<file path="config.mk">
export PLATFORM = asap7
export DESIGN_NAME = snake_game_ctrl_flat
export DESIGN_NICKNAME = d
export VERILOG_FILES = /design/src/rtl/snake_game_ctrl_if.sv /design/src/rtl/snake_game_ctrl.sv /design/src/flat_wrapper.sv
export SDC_FILE = /design/constraint.sdc
export NUM_CORES = 1
export LEC_CHECK = 0
export BUFFER_PORTS_ARGS = -buffer_cell BUFx4_ASAP7_75t_R
export CAP_MARGIN = 10
export CORE_MARGIN = 1.5
export CORE_UTILIZATION = 60
export CORNER = BC
export DETAILED_ROUTE_END_ITERATION = 8
export PLACE_DENSITY = 0.9
export SKIP_CTS_REPAIR_TIMING = 1
export SLEW_MARGIN = 20
export SYNTH_ARGS = -nofsm -noshare
export SYNTH_HDL_FRONTEND = slang
export SYNTH_SLANG_ARGS = --single-unit
</file>
<file path="constraint.sdc">
# times in ps, capacitances in fF
create_clock -name clk -period 555 [get_ports clk]
set_input_delay 27.75 -clock clk [delete_from_list [all_inputs] [get_ports clk]]
set_output_delay 27.75 -clock clk [all_outputs]
set_load 2 [all_outputs]
</file>
<file path="src/rtl/snake_game_ctrl_if.sv">
// Signal bundle between the snake sequencer and its button/datapath surroundings.
// Master drives buttons and datapath status; slave is the sequencer itself.
interface snake_game_ctrl_if;
  logic       btn_up;
  logic       btn_down;
  logic       btn_left;
  logic       btn_right;
  logic       btn_start;
  logic [5:0] len;
  logic       died;
  logic       step;
  logic [1:0] direction;
  logic       game_rst;
  logic [1:0] state;
  logic [2:0] level;
  logic [5:0] score;

  // No valid/ready handshake here: buttons are levels, died/step are 1-cycle pulses.
  modport master (
    output btn_up, btn_down, btn_left, btn_right, btn_start, len, died,
    input  step, direction, game_rst, state, level, score
  );

  modport slave (
    input  btn_up, btn_down, btn_left, btn_right, btn_start, len, died,
    output step, direction, game_rst, state, level, score
  );
endinterface

</file>
<file path="src/rtl/snake_game_ctrl.sv">
// Snake game sequencer: game state, step pulse timing scaled by length,
// and direction latching with the no-reversal rule.
module snake_game_ctrl #(
  parameter logic [23:0] BASE_PERIOD   = 24'd6250000,
  parameter logic [23:0] PERIOD_DEC    = 24'd625000,
  parameter logic [23:0] MIN_PERIOD    = 24'd1250000,
  parameter int unsigned LEN_PER_LEVEL = 3,
  parameter logic [5:0]  WIN_LEN       = 6'd36
) (
  input  logic               clk,
  input  logic               rst,
  snake_game_ctrl_if.slave   ctrl_bus
);

  typedef enum logic [1:0] {
    S_IDLE = 2'b00,
    S_PLAY = 2'b01,
    S_OVER = 2'b10,
    S_WIN  = 2'b11
  } state_t;

  localparam logic [1:0] DIR_UP    = 2'b00;
  localparam logic [1:0] DIR_DOWN  = 2'b01;
  localparam logic [1:0] DIR_LEFT  = 2'b10;
  localparam logic [1:0] DIR_RIGHT = 2'b11;

  state_t      r_state;
  logic [4:0]  r_btn_q;
  logic [23:0] r_counter;
  logic        r_step;
  logic [1:0]  r_direction;
  logic [1:0]  r_pending;
  logic        r_game_rst;
  logic [2:0]  r_level;
  logic [5:0]  r_score;

  logic [4:0]  w_btn;
  logic [4:0]  w_press;
  logic        w_start_press;
  logic        w_req_valid;
  logic [1:0]  w_req_dir;
  logic        w_req_opposite;
  logic [5:0]  w_len_eff;
  logic [5:0]  w_quot;
  logic [2:0]  w_level;
  logic [27:0] w_dec;
  logic [23:0] w_period;
  logic        w_due;
  logic [5:0]  w_score;

  state_t      w_next_state;
  logic        w_step_d;
  logic [23:0] w_counter_d;
  logic [1:0]  w_dir_d;
  logic [1:0]  w_pend_d;

  // Bit order: {start, up, down, left, right}
  assign w_btn         = {ctrl_bus.btn_start, ctrl_bus.btn_up, ctrl_bus.btn_down,
                          ctrl_bus.btn_left, ctrl_bus.btn_right};
  assign w_press       = w_btn & ~r_btn_q;
  assign w_start_press = w_press[4];

  // Only the highest-priority pressed direction is considered.
  always_comb begin
    w_req_valid = 1'b1;
    w_req_dir   = DIR_UP;
    if (w_press[3])      w_req_dir = DIR_UP;
    else if (w_press[2]) w_req_dir = DIR_DOWN;
    else if (w_press[1]) w_req_dir = DIR_LEFT;
    else if (w_press[0]) w_req_dir = DIR_RIGHT;
    else                 w_req_valid = 1'b0;
  end

  // Opposites share the axis bit and differ in the sense bit.
  assign w_req_opposite = (w_req_dir[1] == r_direction[1]) &&
                          (w_req_dir[0] != r_direction[0]);

  always_comb begin
    w_len_eff = (ctrl_bus.len < 6'd2) ? 6'd2 : ctrl_bus.len;
    w_quot    = (w_len_eff - 6'd2) / 6'(LEN_PER_LEVEL);
    w_level   = (w_quot > 6'd7) ? 3'd7 : w_quot[2:0];
    w_score   = (ctrl_bus.len >= 6'd2) ? (ctrl_bus.len - 6'd2) : 6'd0;
  end

  // Wide arithmetic so the subtraction can never wrap below the floor.
  always_comb begin
    w_dec = 28'(r_level) * 28'(PERIOD_DEC);
    if (w_dec + 28'(MIN_PERIOD) >= 28'(BASE_PERIOD)) w_period = MIN_PERIOD;
    else                                              w_period = BASE_PERIOD - w_dec[23:0];
  end

  // ">=" rather than "==" so a shortened period fires on the next cycle.
  assign w_due = (r_counter >= (w_period - 24'd1));

  always_comb begin
    w_next_state = r_state;
    w_step_d     = 1'b0;
    w_counter_d  = r_counter;
    w_dir_d      = r_direction;
    w_pend_d     = r_pending;
    case (r_state)
      S_IDLE: begin
        w_counter_d = 24'd0;
        if (w_start_press) w_next_state = S_PLAY;
      end
      S_PLAY: begin
        if (w_req_valid && !w_req_opposite) w_pend_d = w_req_dir;
        if (ctrl_bus.died) begin
          w_next_state = S_OVER;
          w_counter_d  = 24'd0;
        end else if (ctrl_bus.len >= WIN_LEN) begin
          w_next_state = S_WIN;
          w_counter_d  = 24'd0;
        end else if (w_due) begin
          w_counter_d = 24'd0;
          w_step_d    = 1'b1;
          w_dir_d     = r_pending;
        end else begin
          w_counter_d = r_counter + 24'd1;
        end
      end
      S_OVER, S_WIN: begin
        w_counter_d = 24'd0;
        if (w_start_press) w_next_state = S_IDLE;
      end
      default: w_next_state = S_IDLE;
    endcase
    if (w_next_state == S_IDLE) begin
      w_dir_d  = DIR_RIGHT;
      w_pend_d = DIR_RIGHT;
    end
  end

  always_ff @(posedge clk) begin
    if (rst) begin
      r_state     <= S_IDLE;
      r_btn_q     <= 5'd0;
      r_counter   <= 24'd0;
      r_step      <= 1'b0;
      r_direction <= DIR_RIGHT;
      r_pending   <= DIR_RIGHT;
      r_game_rst  <= 1'b1;
      r_level     <= 3'd0;
      r_score     <= 6'd0;
    end else begin
      r_state     <= w_next_state;
      r_btn_q     <= w_btn;
      r_counter   <= w_counter_d;
      r_step      <= w_step_d;
      r_direction <= w_dir_d;
      r_pending   <= w_pend_d;
      r_game_rst  <= (w_next_state == S_IDLE);
      r_level     <= w_level;
      r_score     <= (w_next_state == S_IDLE) ? 6'd0 : w_score;
    end
  end

  assign ctrl_bus.step      = r_step;
  assign ctrl_bus.direction = r_direction;
  assign ctrl_bus.game_rst  = r_game_rst;
  assign ctrl_bus.state     = r_state;
  assign ctrl_bus.level     = r_level;
  assign ctrl_bus.score     = r_score;

endmodule

</file>
<file path="src/flat_wrapper.sv">
// flat-port wrapper written by rule: the top's interface ports become plain ports
module snake_game_ctrl_flat 
#(
  parameter logic [23:0] BASE_PERIOD   = 24'd6250000,
  parameter logic [23:0] PERIOD_DEC    = 24'd625000,
  parameter logic [23:0] MIN_PERIOD    = 24'd1250000,
  parameter int unsigned LEN_PER_LEVEL = 3,
  parameter logic [5:0]  WIN_LEN       = 6'd36
)
  (clk, rst, ctrl_bus_btn_up, ctrl_bus_btn_down, ctrl_bus_btn_left, ctrl_bus_btn_right, ctrl_bus_btn_start, ctrl_bus_len, ctrl_bus_died, ctrl_bus_step, ctrl_bus_direction, ctrl_bus_game_rst, ctrl_bus_state, ctrl_bus_level, ctrl_bus_score);
  snake_game_ctrl_if ctrl_bus_i ();
  input  logic clk;
  input  logic rst;
  input wire logic [$bits(ctrl_bus_i.btn_up)-1:0] ctrl_bus_btn_up;
  input wire logic [$bits(ctrl_bus_i.btn_down)-1:0] ctrl_bus_btn_down;
  input wire logic [$bits(ctrl_bus_i.btn_left)-1:0] ctrl_bus_btn_left;
  input wire logic [$bits(ctrl_bus_i.btn_right)-1:0] ctrl_bus_btn_right;
  input wire logic [$bits(ctrl_bus_i.btn_start)-1:0] ctrl_bus_btn_start;
  input wire logic [$bits(ctrl_bus_i.len)-1:0] ctrl_bus_len;
  input wire logic [$bits(ctrl_bus_i.died)-1:0] ctrl_bus_died;
  output wire logic [$bits(ctrl_bus_i.step)-1:0] ctrl_bus_step;
  output wire logic [$bits(ctrl_bus_i.direction)-1:0] ctrl_bus_direction;
  output wire logic [$bits(ctrl_bus_i.game_rst)-1:0] ctrl_bus_game_rst;
  output wire logic [$bits(ctrl_bus_i.state)-1:0] ctrl_bus_state;
  output wire logic [$bits(ctrl_bus_i.level)-1:0] ctrl_bus_level;
  output wire logic [$bits(ctrl_bus_i.score)-1:0] ctrl_bus_score;
  assign ctrl_bus_i.btn_up = ctrl_bus_btn_up;
  assign ctrl_bus_i.btn_down = ctrl_bus_btn_down;
  assign ctrl_bus_i.btn_left = ctrl_bus_btn_left;
  assign ctrl_bus_i.btn_right = ctrl_bus_btn_right;
  assign ctrl_bus_i.btn_start = ctrl_bus_btn_start;
  assign ctrl_bus_i.len = ctrl_bus_len;
  assign ctrl_bus_i.died = ctrl_bus_died;
  assign ctrl_bus_step = ctrl_bus_i.step;
  assign ctrl_bus_direction = ctrl_bus_i.direction;
  assign ctrl_bus_game_rst = ctrl_bus_i.game_rst;
  assign ctrl_bus_state = ctrl_bus_i.state;
  assign ctrl_bus_level = ctrl_bus_i.level;
  assign ctrl_bus_score = ctrl_bus_i.score;
  snake_game_ctrl #(.BASE_PERIOD(BASE_PERIOD), .PERIOD_DEC(PERIOD_DEC), .MIN_PERIOD(MIN_PERIOD), .LEN_PER_LEVEL(LEN_PER_LEVEL), .WIN_LEN(WIN_LEN)) u_core (.clk(clk), .rst(rst), .ctrl_bus(ctrl_bus_i));
endmodule
</file>
==> results.md, run 1 <==
* Crit-path slowest cell: DFFHQNx1
* Initial Utilization at 0.621
* Die area at 128 um2
* Hold WC Path Type: in2reg
* Hold path endpoint: u_core.r_btn_q[2]
* Post-synthesis async set-or-reset flop share at 0
* WS Path Type: reg2reg
* Seq cells post-synth at 46
* Synth Flop Type: DFFHQNx1
* Clk Latency, worst-skew pair at roughly 42 ps
* Reg-to-reg endpoint: u_core.r_counter[5]
* PortBufs at 28
* Status: complete, no violations
* Adder-Cell Fraction of Synth Area at 0.00316
* Crit Path Max Fanout at 23
* Fmax at 2390 MHz
* Sw Share at 0.247
* Comb pwr share at 0.166
* Clock tree sinks at 46
* Required @ worst endpoint at 587 ps
* Synth Warn # at 1
* Row count at 30
* NumNets Final at approximately 380
* Final GP Congestion at ~0.57
* Setup crit start kind: flip-flop
* Period utilization at 0.754
* R2R setup slack at 136 ps
* CTS Buf Count at 5
* Worst Skew at 5.22 ps
* DRC viols at 0
* RSZ-0062 raised after global routing: no
* Final setup vio count at 0
* Final setup margin at 136 ps
* Min-delay src: ctrl_bus_btn_down
* Worst IR Drop VDD at roughly 3000 uV
* Reg power frac at 0.468
* Chip width at ~11 um
* Compound-Gate Fraction of Synth Area at 0.254
* IO Count at 29
* MaxCap Viol Count at 0
* Pleak at 31.0 nW
* Worst slack, placed at 147 ps
* Most used cell, CP: OA211x2
* Clock share of power at 0.366
* Post-synth top area share at 0.323
* Final cell count without fillers at 431
* Avg Inst Size Synth at 0.120 um2
* Internal power at 0.217 mW
* Inserted Diodes at 0
* Vias in the first global route at 2,821
* DR vias at 3,051
* Drt via density at 7.08
* Main combinational cell family by area after synthesis: simple AND/OR/NAND/NOR gates
* DRT iter0 DRCs at 63
* Avg WL per Cell at between 1.5 and 2 um
* GRT Util Overall at 0.0724
* Syn Std Cell Area at 41.5 um2
* Placed Cells at 418
* Synth area leader: DFFHQNx1
* CTS H-Tree Depth at 2
* Core area at between 60 and 70 um2
* Worst Path Arrival at 450 ps
* CTS tree: built
* Xor and xnor area share after synthesis at 0.0467
* Root buf cell: BUFx2
* Share of post-route cells with drive strength above 1 at 0.380
* Final Critical Period at ~420 ps
* Simple-gate share of the synthesized area at 0.297
* Clock buffer depth at 2
* Final HPWL DP at 552 um
* Routed wire length at approximately 740 um
* Transition time of the tightest slew-check pin at 183 ps
* Slew headroom at 0.429
* Fillcell total at 331
* Total Power at 0.288 mW
* GR Overflow Total at 0
* CP endpoint kind: flip-flop
* ANT nets after route at 0
* Final Util at 0.696
* Setup TNS at 0 ps
* DRT Pass-1 Iters at 4
* Layout area overhead at 12.1%
* Hold Path Depth at 2
* P_sw at roughly 0.07 mW
* Post-synthesis cell count at 347
* Die Y at 11.3 um
* Sequential area share after synthesis at 0.323
* Reg clk slew, reported paths at around 34 ps
* FF-to-FF Start: u_core.ctrl_bus.level[1]
* Worst path max stage delay at 87 ps
* Endpoints failing hold at 0
* Synth unique cells at 36
* Most common cell in the netlist: DFFHQNx1
* Pins over their slew limit at 0
* Synth top cells by count: 46 x DFFHQNx1, 43 x INVx1, 32 x AND3x1
* Power Dens Cells at 6190 mW/mm2
* Crit-path cells: INVx1, OA211x2, AO21x1, OA22x2, OA211x2, AO211x2, AOI211x1, AND3x1
* First-pass GRT wire length at 1230 um
* Syn_nets at 361
* Largest net degree at the start of global routing at 24
* FF-to-FF path depth at 8
* Top post-synthesis cells by area: DFFHQNx1 32%, AND3x1 6.7%, NAND2x1 5.5%
[state kept, by name (all words and copies together), names as in the netlist]
signal / count
u_core.ctrl_bus.direction: 2
u_core.ctrl_bus.game_rst: 1
u_core.ctrl_bus.level: 3
u_core.ctrl_bus.score: 6
u_core.ctrl_bus.state: 2
u_core.ctrl_bus.step: 1
u_core.r_btn_q: 5
u_core.r_counter: 24
u_core.r_pending: 2
[power groups by stage]
| stage | registers (mW) | clock network, mW | logic (mW) |
|---|---|---|---|
| 5_1_grt | 0.135 | 0.109 | 0.0498 |
| 3_5_place_dp | 0.140 | 0 | 0.0468 |
| 2_1_floorplan | 0.136 | 0 | 0.0390 |
| 3_3_place_gp | 0.140 | 0 | 0.0463 |
| 4_1_cts | 0.135 | 0.106 | 0.0469 |
| 6_report | 0.135 | 0.106 | 0.0477 |
[cell type report]
type	instances	area (um2)	area share
multi-input cells	240	24.9	0.536
flip-flops and latches	46	13.4	0.288
repair buffers	33	3.22	0.0692
inverters	43	1.88	0.0404
well taps	60	1.75	0.0376
clock buffers	7	1.24	0.0266
clock inverters	1	0.0729	0.00157
tie cells	1	0.0437	0.000939
[metal layers]
metal / GRT usage / routed length, um / part of all wire
M2: 0.162 / 285 / 0.39
M3: 0.141 / 346 / 0.47
M4: 0.0303 / 79 / 0.11
M5: 0.0195 / 24 / 0.033
M6: 0 / 0 / 0
M7: 0 / 0 / 0
[critical path, delay by kind of cell, from the launching register on]
kind / cells / cell delay (ps)
buffers and inverters: 1 / 73
AO/OA/AOI/OAI: 6 / 202
AND/OR/NAND/NOR: 1 / 36
flip-flops: 1 / 87
[cell usage in the layout (no fill, tap or decap), types with 2 or more instances in the layout]
master    Yosys  routed
BUFx24        0       2
OR2x2        11      11
AND3x1       32      32
NAND2x1      26      26
AO22x1        2       2
AOI21x1       2       2
AO21x1       22      22
OR5x1         2       2
OR3x4         2       2
AOI22x1       3       3
AO32x1        5       5
XOR2x2        4       4
AND4x1        5       5
AND2x2       25      25
DFFHQNx1     46      46
OA211x2      15      15
BUFx2        16      10
AO221x1       9       9
XNOR2x2       7       7
OA22x2        3       3
BUFx4         0      28
OR3x2         3       3
NOR2x1        9       9
INVx1        43      43
OR2x4         5       5
OR3x1        11      11
OR4x1         2       2
OAI21x1       8       8
OA21x2       20      20
[cells by family after synthesis]
logic type      after synthesis
flops                        46
simple gates                135
other cells                   1
xor+xnor                     12
compound gates               92
buf+inv                      60
fa+ha+maj                     1
[worst max-delay path by stage]
stage	from	end	slack (ps)
after global placement	u_core.ctrl_bus.level[1]	u_core.r_counter[9]	151
after detailed placement	u_core.ctrl_bus.level[1]	u_core.r_counter[5]	147
after global routing	u_core.ctrl_bus.level[1]	u_core.r_counter[5]	125
after CTS	u_core.ctrl_bus.level[1]	u_core.r_counter[5]	144
after floorplan	u_core.r_counter[4]	u_core.r_counter[21]	257
final	u_core.ctrl_bus.level[1]	u_core.r_counter[5]	136
[stage by stage]
stage	cell area [um2]	hold slack, ps
floorplan	41.5	24.2
global placement	44.9	43.8
detailed placement	44.9	43.9
CTS	46.2	-4.05
global route	46.6	0.0987
finish	46.6	2.26
No activity file was read; power rests on OpenSTA's default activity.
==> run 2: changes to the inputs <==
Settings changed: ABC_AREA set to 1.
Clock period 555 ps to 430 ps, I/O delays scaled along.
==> results.md, run 2 <==
* Worst IR Drop VDD at 2070 uV (-31%)
* Required @ worst endpoint at 468 ps (-119 ps)
* Crit-path cells: INVx2, NAND2x1, NAND2x2, NAND2x2, NAND2x1, INVx1, OAI21x1, NOR2x1, NAND2x1, NOR2x1, INVx2, NAND3x2, NOR2x2
* Avg WL per Cell at 1.43 um (-16%)
* Reg clk slew, reported paths at 30 ps (-3 ps)
* Power Dens Cells at 7470 mW/mm2 (+21%)
* PortBufs at 28 (unchanged)
* Inserted Diodes at 0 (unchanged)
* Die area at 141 um2 (+10%)
* Period utilization at 0.788 (+0.0339)
* Total Power at 0.389 mW (+35%)
* Routed wire length at 697 um (-5.2%)
* Initial Utilization at 0.620 (-0.000835)
* Sequential area share after synthesis at 0.283 (-0.0401)
* CTS tree: built
* Vias in the first global route at 2,828 (+0.25%)
* Most common cell in the netlist: INVx1
* Pins over their slew limit at 0 (unchanged)
* Worst Path Arrival at 377 ps (-74 ps)
* Drt via density at 5.94 (-16%)
* Largest net degree at the start of global routing at 23 (-4.2%)
* Clk Latency, worst-skew pair at 41 ps (about the same)
* GR Overflow Total at 0 (unchanged)
* Row count at 32 (+6.7%)
* Crit Path Max Fanout at 22 (-4.3%)
* DR vias at 2,900 (-4.9%)
* Most common cell after layout, fill and taps aside: INVx1
* Final HPWL DP at 587 um (+6.4%)
* Clock tree sinks at 46 (unchanged)
* Crit-path slowest cell: DFFHQNx1
* Top post-synthesis cells by area: DFFHQNx1 28%, NOR2x1 10%, NAND2x1 8.3%
* Clock buffer depth at 2 (unchanged)
* CP endpoint kind: flip-flop
* Fmax at 2950 MHz (+24%)
* First-pass GRT wire length at 1210 um (-1.5%)
* Top reg by flops: u_core.r_counter
* Setup TNS at 0 ps (unchanged)
* Setup crit start kind: flip-flop
* Chip width at 11.9 um (+5.0%)
* ANT nets after route at 0 (unchanged)
* Seq cells post-synth at 46 (unchanged)
* Slew headroom at 0.526 (+0.0967)
* Final setup vio count at 0 (unchanged)
* Avg Inst Size Synth at 0.121 um2 (+1.3%)
* Final GP Congestion at 0.545 (-3.9%)
* Synth Flop Type: DFFHQNx1
* Delay-heaviest family, CP: simple AND/OR/NAND/NOR gates
* Endpoints failing hold at 0 (unchanged)
* Worst Skew at 3.80 ps (-1.42 ps)
* Syn_nets at 405 (+12%)
* Hold WC Path Type: in2reg
* Share of post-route cells with drive strength above 1 at 0.314 (-0.0664)
* GRT Util Overall at 0.0652 (-0.00723)
* Bufs and invs on worst path at 3 (+2)
* DRT iter0 DRCs at 28 (-56%)
* DRC viols at 0 (unchanged)
* Post-synth top area share at 0.283 (-0.0401)
* Pleak at 32.1 nW (+3.6%)
* Max reg flops at 24 (unchanged)
* Synth area leader: DFFHQNx1
* CTS H-Tree Depth at 2 (unchanged)
* Final hold slack at 5.56 ps (+3.31 ps)
* Core area at 76.5 um2 (+14%)
* CTS Buf Count at 5 (unchanged)
* Most used cell, CP: NAND2x1
* Synth Warn # at 1 (unchanged)
* Post-synthesis async set-or-reset flop share at 0 (unchanged)
* Synth unique cells at 36 (unchanged)
* IO Count at 29 (unchanged)
* Root buf cell: BUFx2
* MaxCap Viol Count at 0 (unchanged)
* WS Path Type: reg2reg
* Most frequent cells in the layout: 65 x INVx1, 56 x NOR2x1, 46 x DFFHQNx1
* NumNets Final at 437 (+14%)
* Synth top cells by count: 65 x INVx1, 56 x NOR2x1, 46 x DFFHQNx1
* DRT Pass-1 Iters at 2 (-2)
* RSZ-0062 raised after global routing: no
* Post-synthesis cell count at 391 (+13%)
* Die Y at 11.9 um (+5.0%)
* Final Critical Period at 339 ps (-79.7 ps)
* Layout area overhead at 9.68%
* Status: complete, no violations
* Transition time of the tightest slew-check pin at 152 ps (-30.9 ps)
* Worst path max stage delay at 81 ps (-6 ps)
* Syn Std Cell Area at 47.4 um2 (+14%)
-- run 2: cell count changes in the layout (fill, tap and decap cells not counted), moves of 13 or more --
cell / before / now
NOR2x1: 9 / 56
AND3x1: 32 / 7
INVx1: 43 / 65
AOI21x1: 2 / 21
NAND2x1: 26 / 45
XOR2x2: 4 / 23
OA211x2: 15 / 1
NOR2x2: 0 / 13
-- run 2: stage by stage --
| stage | utilization | area, um2 | instances | setup WS [ps] |
|---|---|---|---|---|
| floorplan | - | 47.4 | 391 | 180 |
| global placement | 0.660 | 50.5 | 472 | 96.3 |
| detailed placement | 0.660 | 50.5 | 472 | 95.2 |
| CTS | 0.672 | 51.4 | 480 | 94.8 |
| global route | 0.680 | 52.0 | 488 | 79.4 |
| finish | 0.680 | 52.0 | 488 | 91.2 |
-- run 2: final cells by class --
class	count	area [um2]
Tie cell	1	0.0437
Clock buffer	7	0.875
Multi-Input combinational cell	261	29.0
Clock inverter	1	0.0729
Fill cell	360	24.5
Tap cell	64	1.87
Timing Repair Buffer	36	3.44
Inverter	72	3.27
Sequential cell	46	13.4
-- run 2: cell families (layout without fill, tap and decap cells) --
kind of cell               count (synthesis)  after routing  synth area share
buffers and inverters                     83            116             0.104
adders and majority gates                  2              2           0.00553
DFF                                       46             46             0.283
AOI/OAI and AO/OA                         67             67             0.159
and+or+nand+nor                          163            163             0.350
other                                      1              1          0.000922
xor gates and xnor gates                  29             29            0.0981
-- run 2: path summary, 6_finish.rpt --
path	end	cells after the start	from	slack (ps)
max	u_core.r_counter[16]	13	u_core.ctrl_bus.level[2]	91
min	u_core.ctrl_bus.level[0]	3	rst	6
max reg2reg	u_core.r_counter[16]	13	u_core.ctrl_bus.level[2]	91
min reg2reg	u_core.r_counter[22]	1	u_core.r_counter[22]	40
-- run 2: metal layers --
layer,vias to the layer above,wire (um),global-route usage
M3,104,348,0.135
M2,1529,275,0.144
M6,0,0,0
M1,1255,-,-
M7,-,0,0
M5,0,8,0.0130
M4,12,64,0.0233
-- run 2: where the power goes --
group          total [mW]  internal [mW]  switching [mW]
Sequential          0.176          0.168         0.00796
Combinational       0.108         0.0468          0.0617
Clock               0.104         0.0511          0.0533
Total               0.389          0.266           0.123
-- run 2: worst register-to-register path, stage by stage (launching register included) --
cell and delay [ps]:
DFFHQNx1 81, INVx2 26, NAND2x1 26, NAND2x2 17, NAND2x2 15, NAND2x1 12, INVx1 11, OAI21x1 12
NOR2x1 10, NAND2x1 8, NOR2x1 13, INVx2 11, NAND3x2 65, NOR2x2 30
==> run 3: changes to the inputs <==
Settings changed: CORE_UTILIZATION 60 to 55, PLACE_DENSITY 0.9 to 0.87.
Clock period 430 ps to 287 ps, I/O delays scaled along.
==> results.md, run 3 (synthesis gave the netlist of run 2 again) <==
* Status: complete, no violations
* Layout area overhead at 12.5%
* CTS tree: built
* Row count at 33 (+3.1%)
* Max Used Layer: M5
* Pleak at 33.5 nW (+4.3%)
* Transition time of the tightest slew-check pin at 73.9 ps (-77.7 ps)
* Reg clk slew, reported paths at 31 ps (about the same)
* Power Dens Cells at 11,100 mW/mm2 (+48%)
* Chip width at 12.3 um (+3.3%)
* Min-delay src: ctrl_bus_btn_right
* Setup crit start kind: flip-flop
* Die Y at 12.3 um (+3.3%)
* Crit Path Max Fanout at 14 (-36%)
* Vias in the first global route at 2,801 (-0.95%)
* Slew headroom at 0.769 (+0.243)
* Period utilization at 0.956 (+0.168)
* GRT Util Overall at 0.0599 (-0.00527)
* Largest net degree at the start of global routing at 15 (-35%)
* PortBufs at 28 (unchanged)
* RSZ-0062 raised after global routing: no
* Core area at 82.3 um2 (+7.5%)
* First-pass GRT wire length at 1210 um (-0.25%)
* Worst path max stage delay at 41 ps (-39 ps)
* DRC viols at 0 (unchanged)
* R2R setup slack at 13 ps (-79 ps)
* M4 WL post-DR at 62 um (-3.1%)
* FF-to-FF path depth at 15 (+2)
* Root buf cell: BUFx2
* Final setup vio count at 0 (unchanged)
* WS Path Type: reg2reg
* IO Count at 29 (unchanged)
* Die area at 151 um2 (+6.8%)
* Share of post-route cells with drive strength above 1 at 0.336 (+0.0227)
* Hold Path Depth at 4 (+1)
* Routed wire length at 741 um (+6.3%)
* Avg WL per Cell at 1.47 um (+3.1%)
* CP endpoint kind: flip-flop
* Most frequent cells in the layout: 65 x INVx1, 56 x NOR2x1, 45 x NAND2x1, 45 x DFFHQNx1, 28 x BUFx4
* Clock tree sinks at 46 (unchanged)
* Total Power at 0.591 mW (+52%)
* DRT Pass-1 Iters at 3 (+1)
* DRT iter0 DRCs at 14 (-50%)
* Max reg flops at 24 (unchanged)
* M3 Wirelength at 377 um (+8.3%)
* Fmax at 3640 MHz (+23%)
* Hold path endpoint: u_core.r_btn_q[0]
* Crit-path cells: BUFx6f, INVx2, NAND2x1, NAND2x2, NAND2x2, NAND2x1, INVx1, OAI21x1, NOR2x1, NAND2x1, NOR2x1, INVx2, NAND3x2, BUFx6f, AOI21x1
* DR vias at 3,013 (+3.9%)
* Crit-path slowest cell: DFFHQNx1
* ANT nets after route at 0 (unchanged)
* Reg-to-reg endpoint: u_core.r_counter[22]
* Hold WC Path Type: in2reg
* Worst Path Arrival at 305 ps (-72 ps)
* Final HPWL DP at 600 um (+2.2%)
* GR Overflow Total at 0 (unchanged)
* Required @ worst endpoint at 317 ps (-151 ps)
* Delay-heaviest family, CP: simple AND/OR/NAND/NOR gates
* CTS Buf Count at 5 (unchanged)
* Final hold slack at 0.338 ps (-5.23 ps)
* Most common cell after layout, fill and taps aside: INVx1
* Setup TNS at 0 ps (unchanged)
* Endpoints failing hold at 0 (unchanged)
* Clock buffer depth at 2 (unchanged)
* Worst IR Drop VDD at 3010 uV (+45%)
* Final Util at 0.649 (-0.0311)
* DRT M2 WL at 290 um (+5.5%)
* Most used cell, CP: NAND2x1
* Clk Latency, worst-skew pair at 41 ps (about the same)
* MaxCap Viol Count at 0 (unchanged)
* Final Critical Period at 274 ps (-64.4 ps)
* Inserted Diodes at 0 (unchanged)
* Worst Skew at 3.44 ps (-0.357 ps)
* Bufs and invs on worst path at 5 (+2)
* Final instance area at 53.4 um2 (+2.6%)
* DP Area at 51.2 um2 (+1.3%)
* Final GP Congestion at 0.570 (+4.6%)
* Top reg by flops: u_core.r_counter
* NumNets Final at 450 (+3.0%)
* FF-to-FF Start: u_core.ctrl_bus.level[0]
* CTS H-Tree Depth at 2 (unchanged)
* Pins over their slew limit at 0 (unchanged)
* Initial Utilization at 0.576 (-0.0434)
* Drt via density at 5.99 (+0.80%)
[run 3: worst register-to-register path: stages (launching register included)]
cell	delay, ps
DFFHQNx1	41
BUFx6f	19
INVx2	18
NAND2x1	16
NAND2x2	21
NAND2x2	11
NAND2x1	14
INVx1	11
OAI21x1	9
NOR2x1	10
NAND2x1	12
NOR2x1	15
INVx2	13
NAND3x2	10
BUFx6f	20
AOI21x1	26
[run 3: how the worst max path moves through the flow]
stage                        startpoint              endpoint  slack, ps  cells after the start
2_1_floorplan  u_core.ctrl_bus.level[0]  u_core.r_counter[20]         37                     12
3_5_place_dp   u_core.ctrl_bus.level[1]  u_core.r_counter[22]         20                     12
6_report       u_core.ctrl_bus.level[0]  u_core.r_counter[22]         13                     15
5_1_grt        u_core.ctrl_bus.level[2]  u_core.r_counter[22]          1                     15
3_3_place_gp   u_core.ctrl_bus.level[1]  u_core.r_counter[22]         22                     12
4_1_cts        u_core.ctrl_bus.level[1]  u_core.r_counter[22]         14                     12
[run 3: area by class of cell]
class,count,area [um2]
Clock buffer,7,0.875
Clock inverter,1,0.0729
Fill cell,416,28.9
Inverter,72,3.27
Multi-Input combinational cell,261,29.0
Sequential cell,46,13.4
Tap cell,66,1.92
Tie cell,1,0.0437
Timing Repair Buffer,49,4.72
[run 3: power by group]
part	switching [mW]	total, mW	internal [mW]
sequential	0.00513	0.257	0.252
clock	0.0805	0.157	0.0766
combinational	0.101	0.177	0.0758
total	0.187	0.591	0.404
[run 3: routing by layer]
metal  vias to the layer above  global-route usage
M1                        1281                   -
M2                        1621               0.127
M3                          99               0.126
M4                          12              0.0233
M5                           0              0.0128
M6                           0                   0
M7                           -                   0
[run 3: metrics by stage]
stage               instances  setup slack, ps
detailed placement        479             19.7
CTS                       487             14.5
finish                    503             12.6
floorplan                 391             36.6
global placement          479             21.7
global route              503             1.19
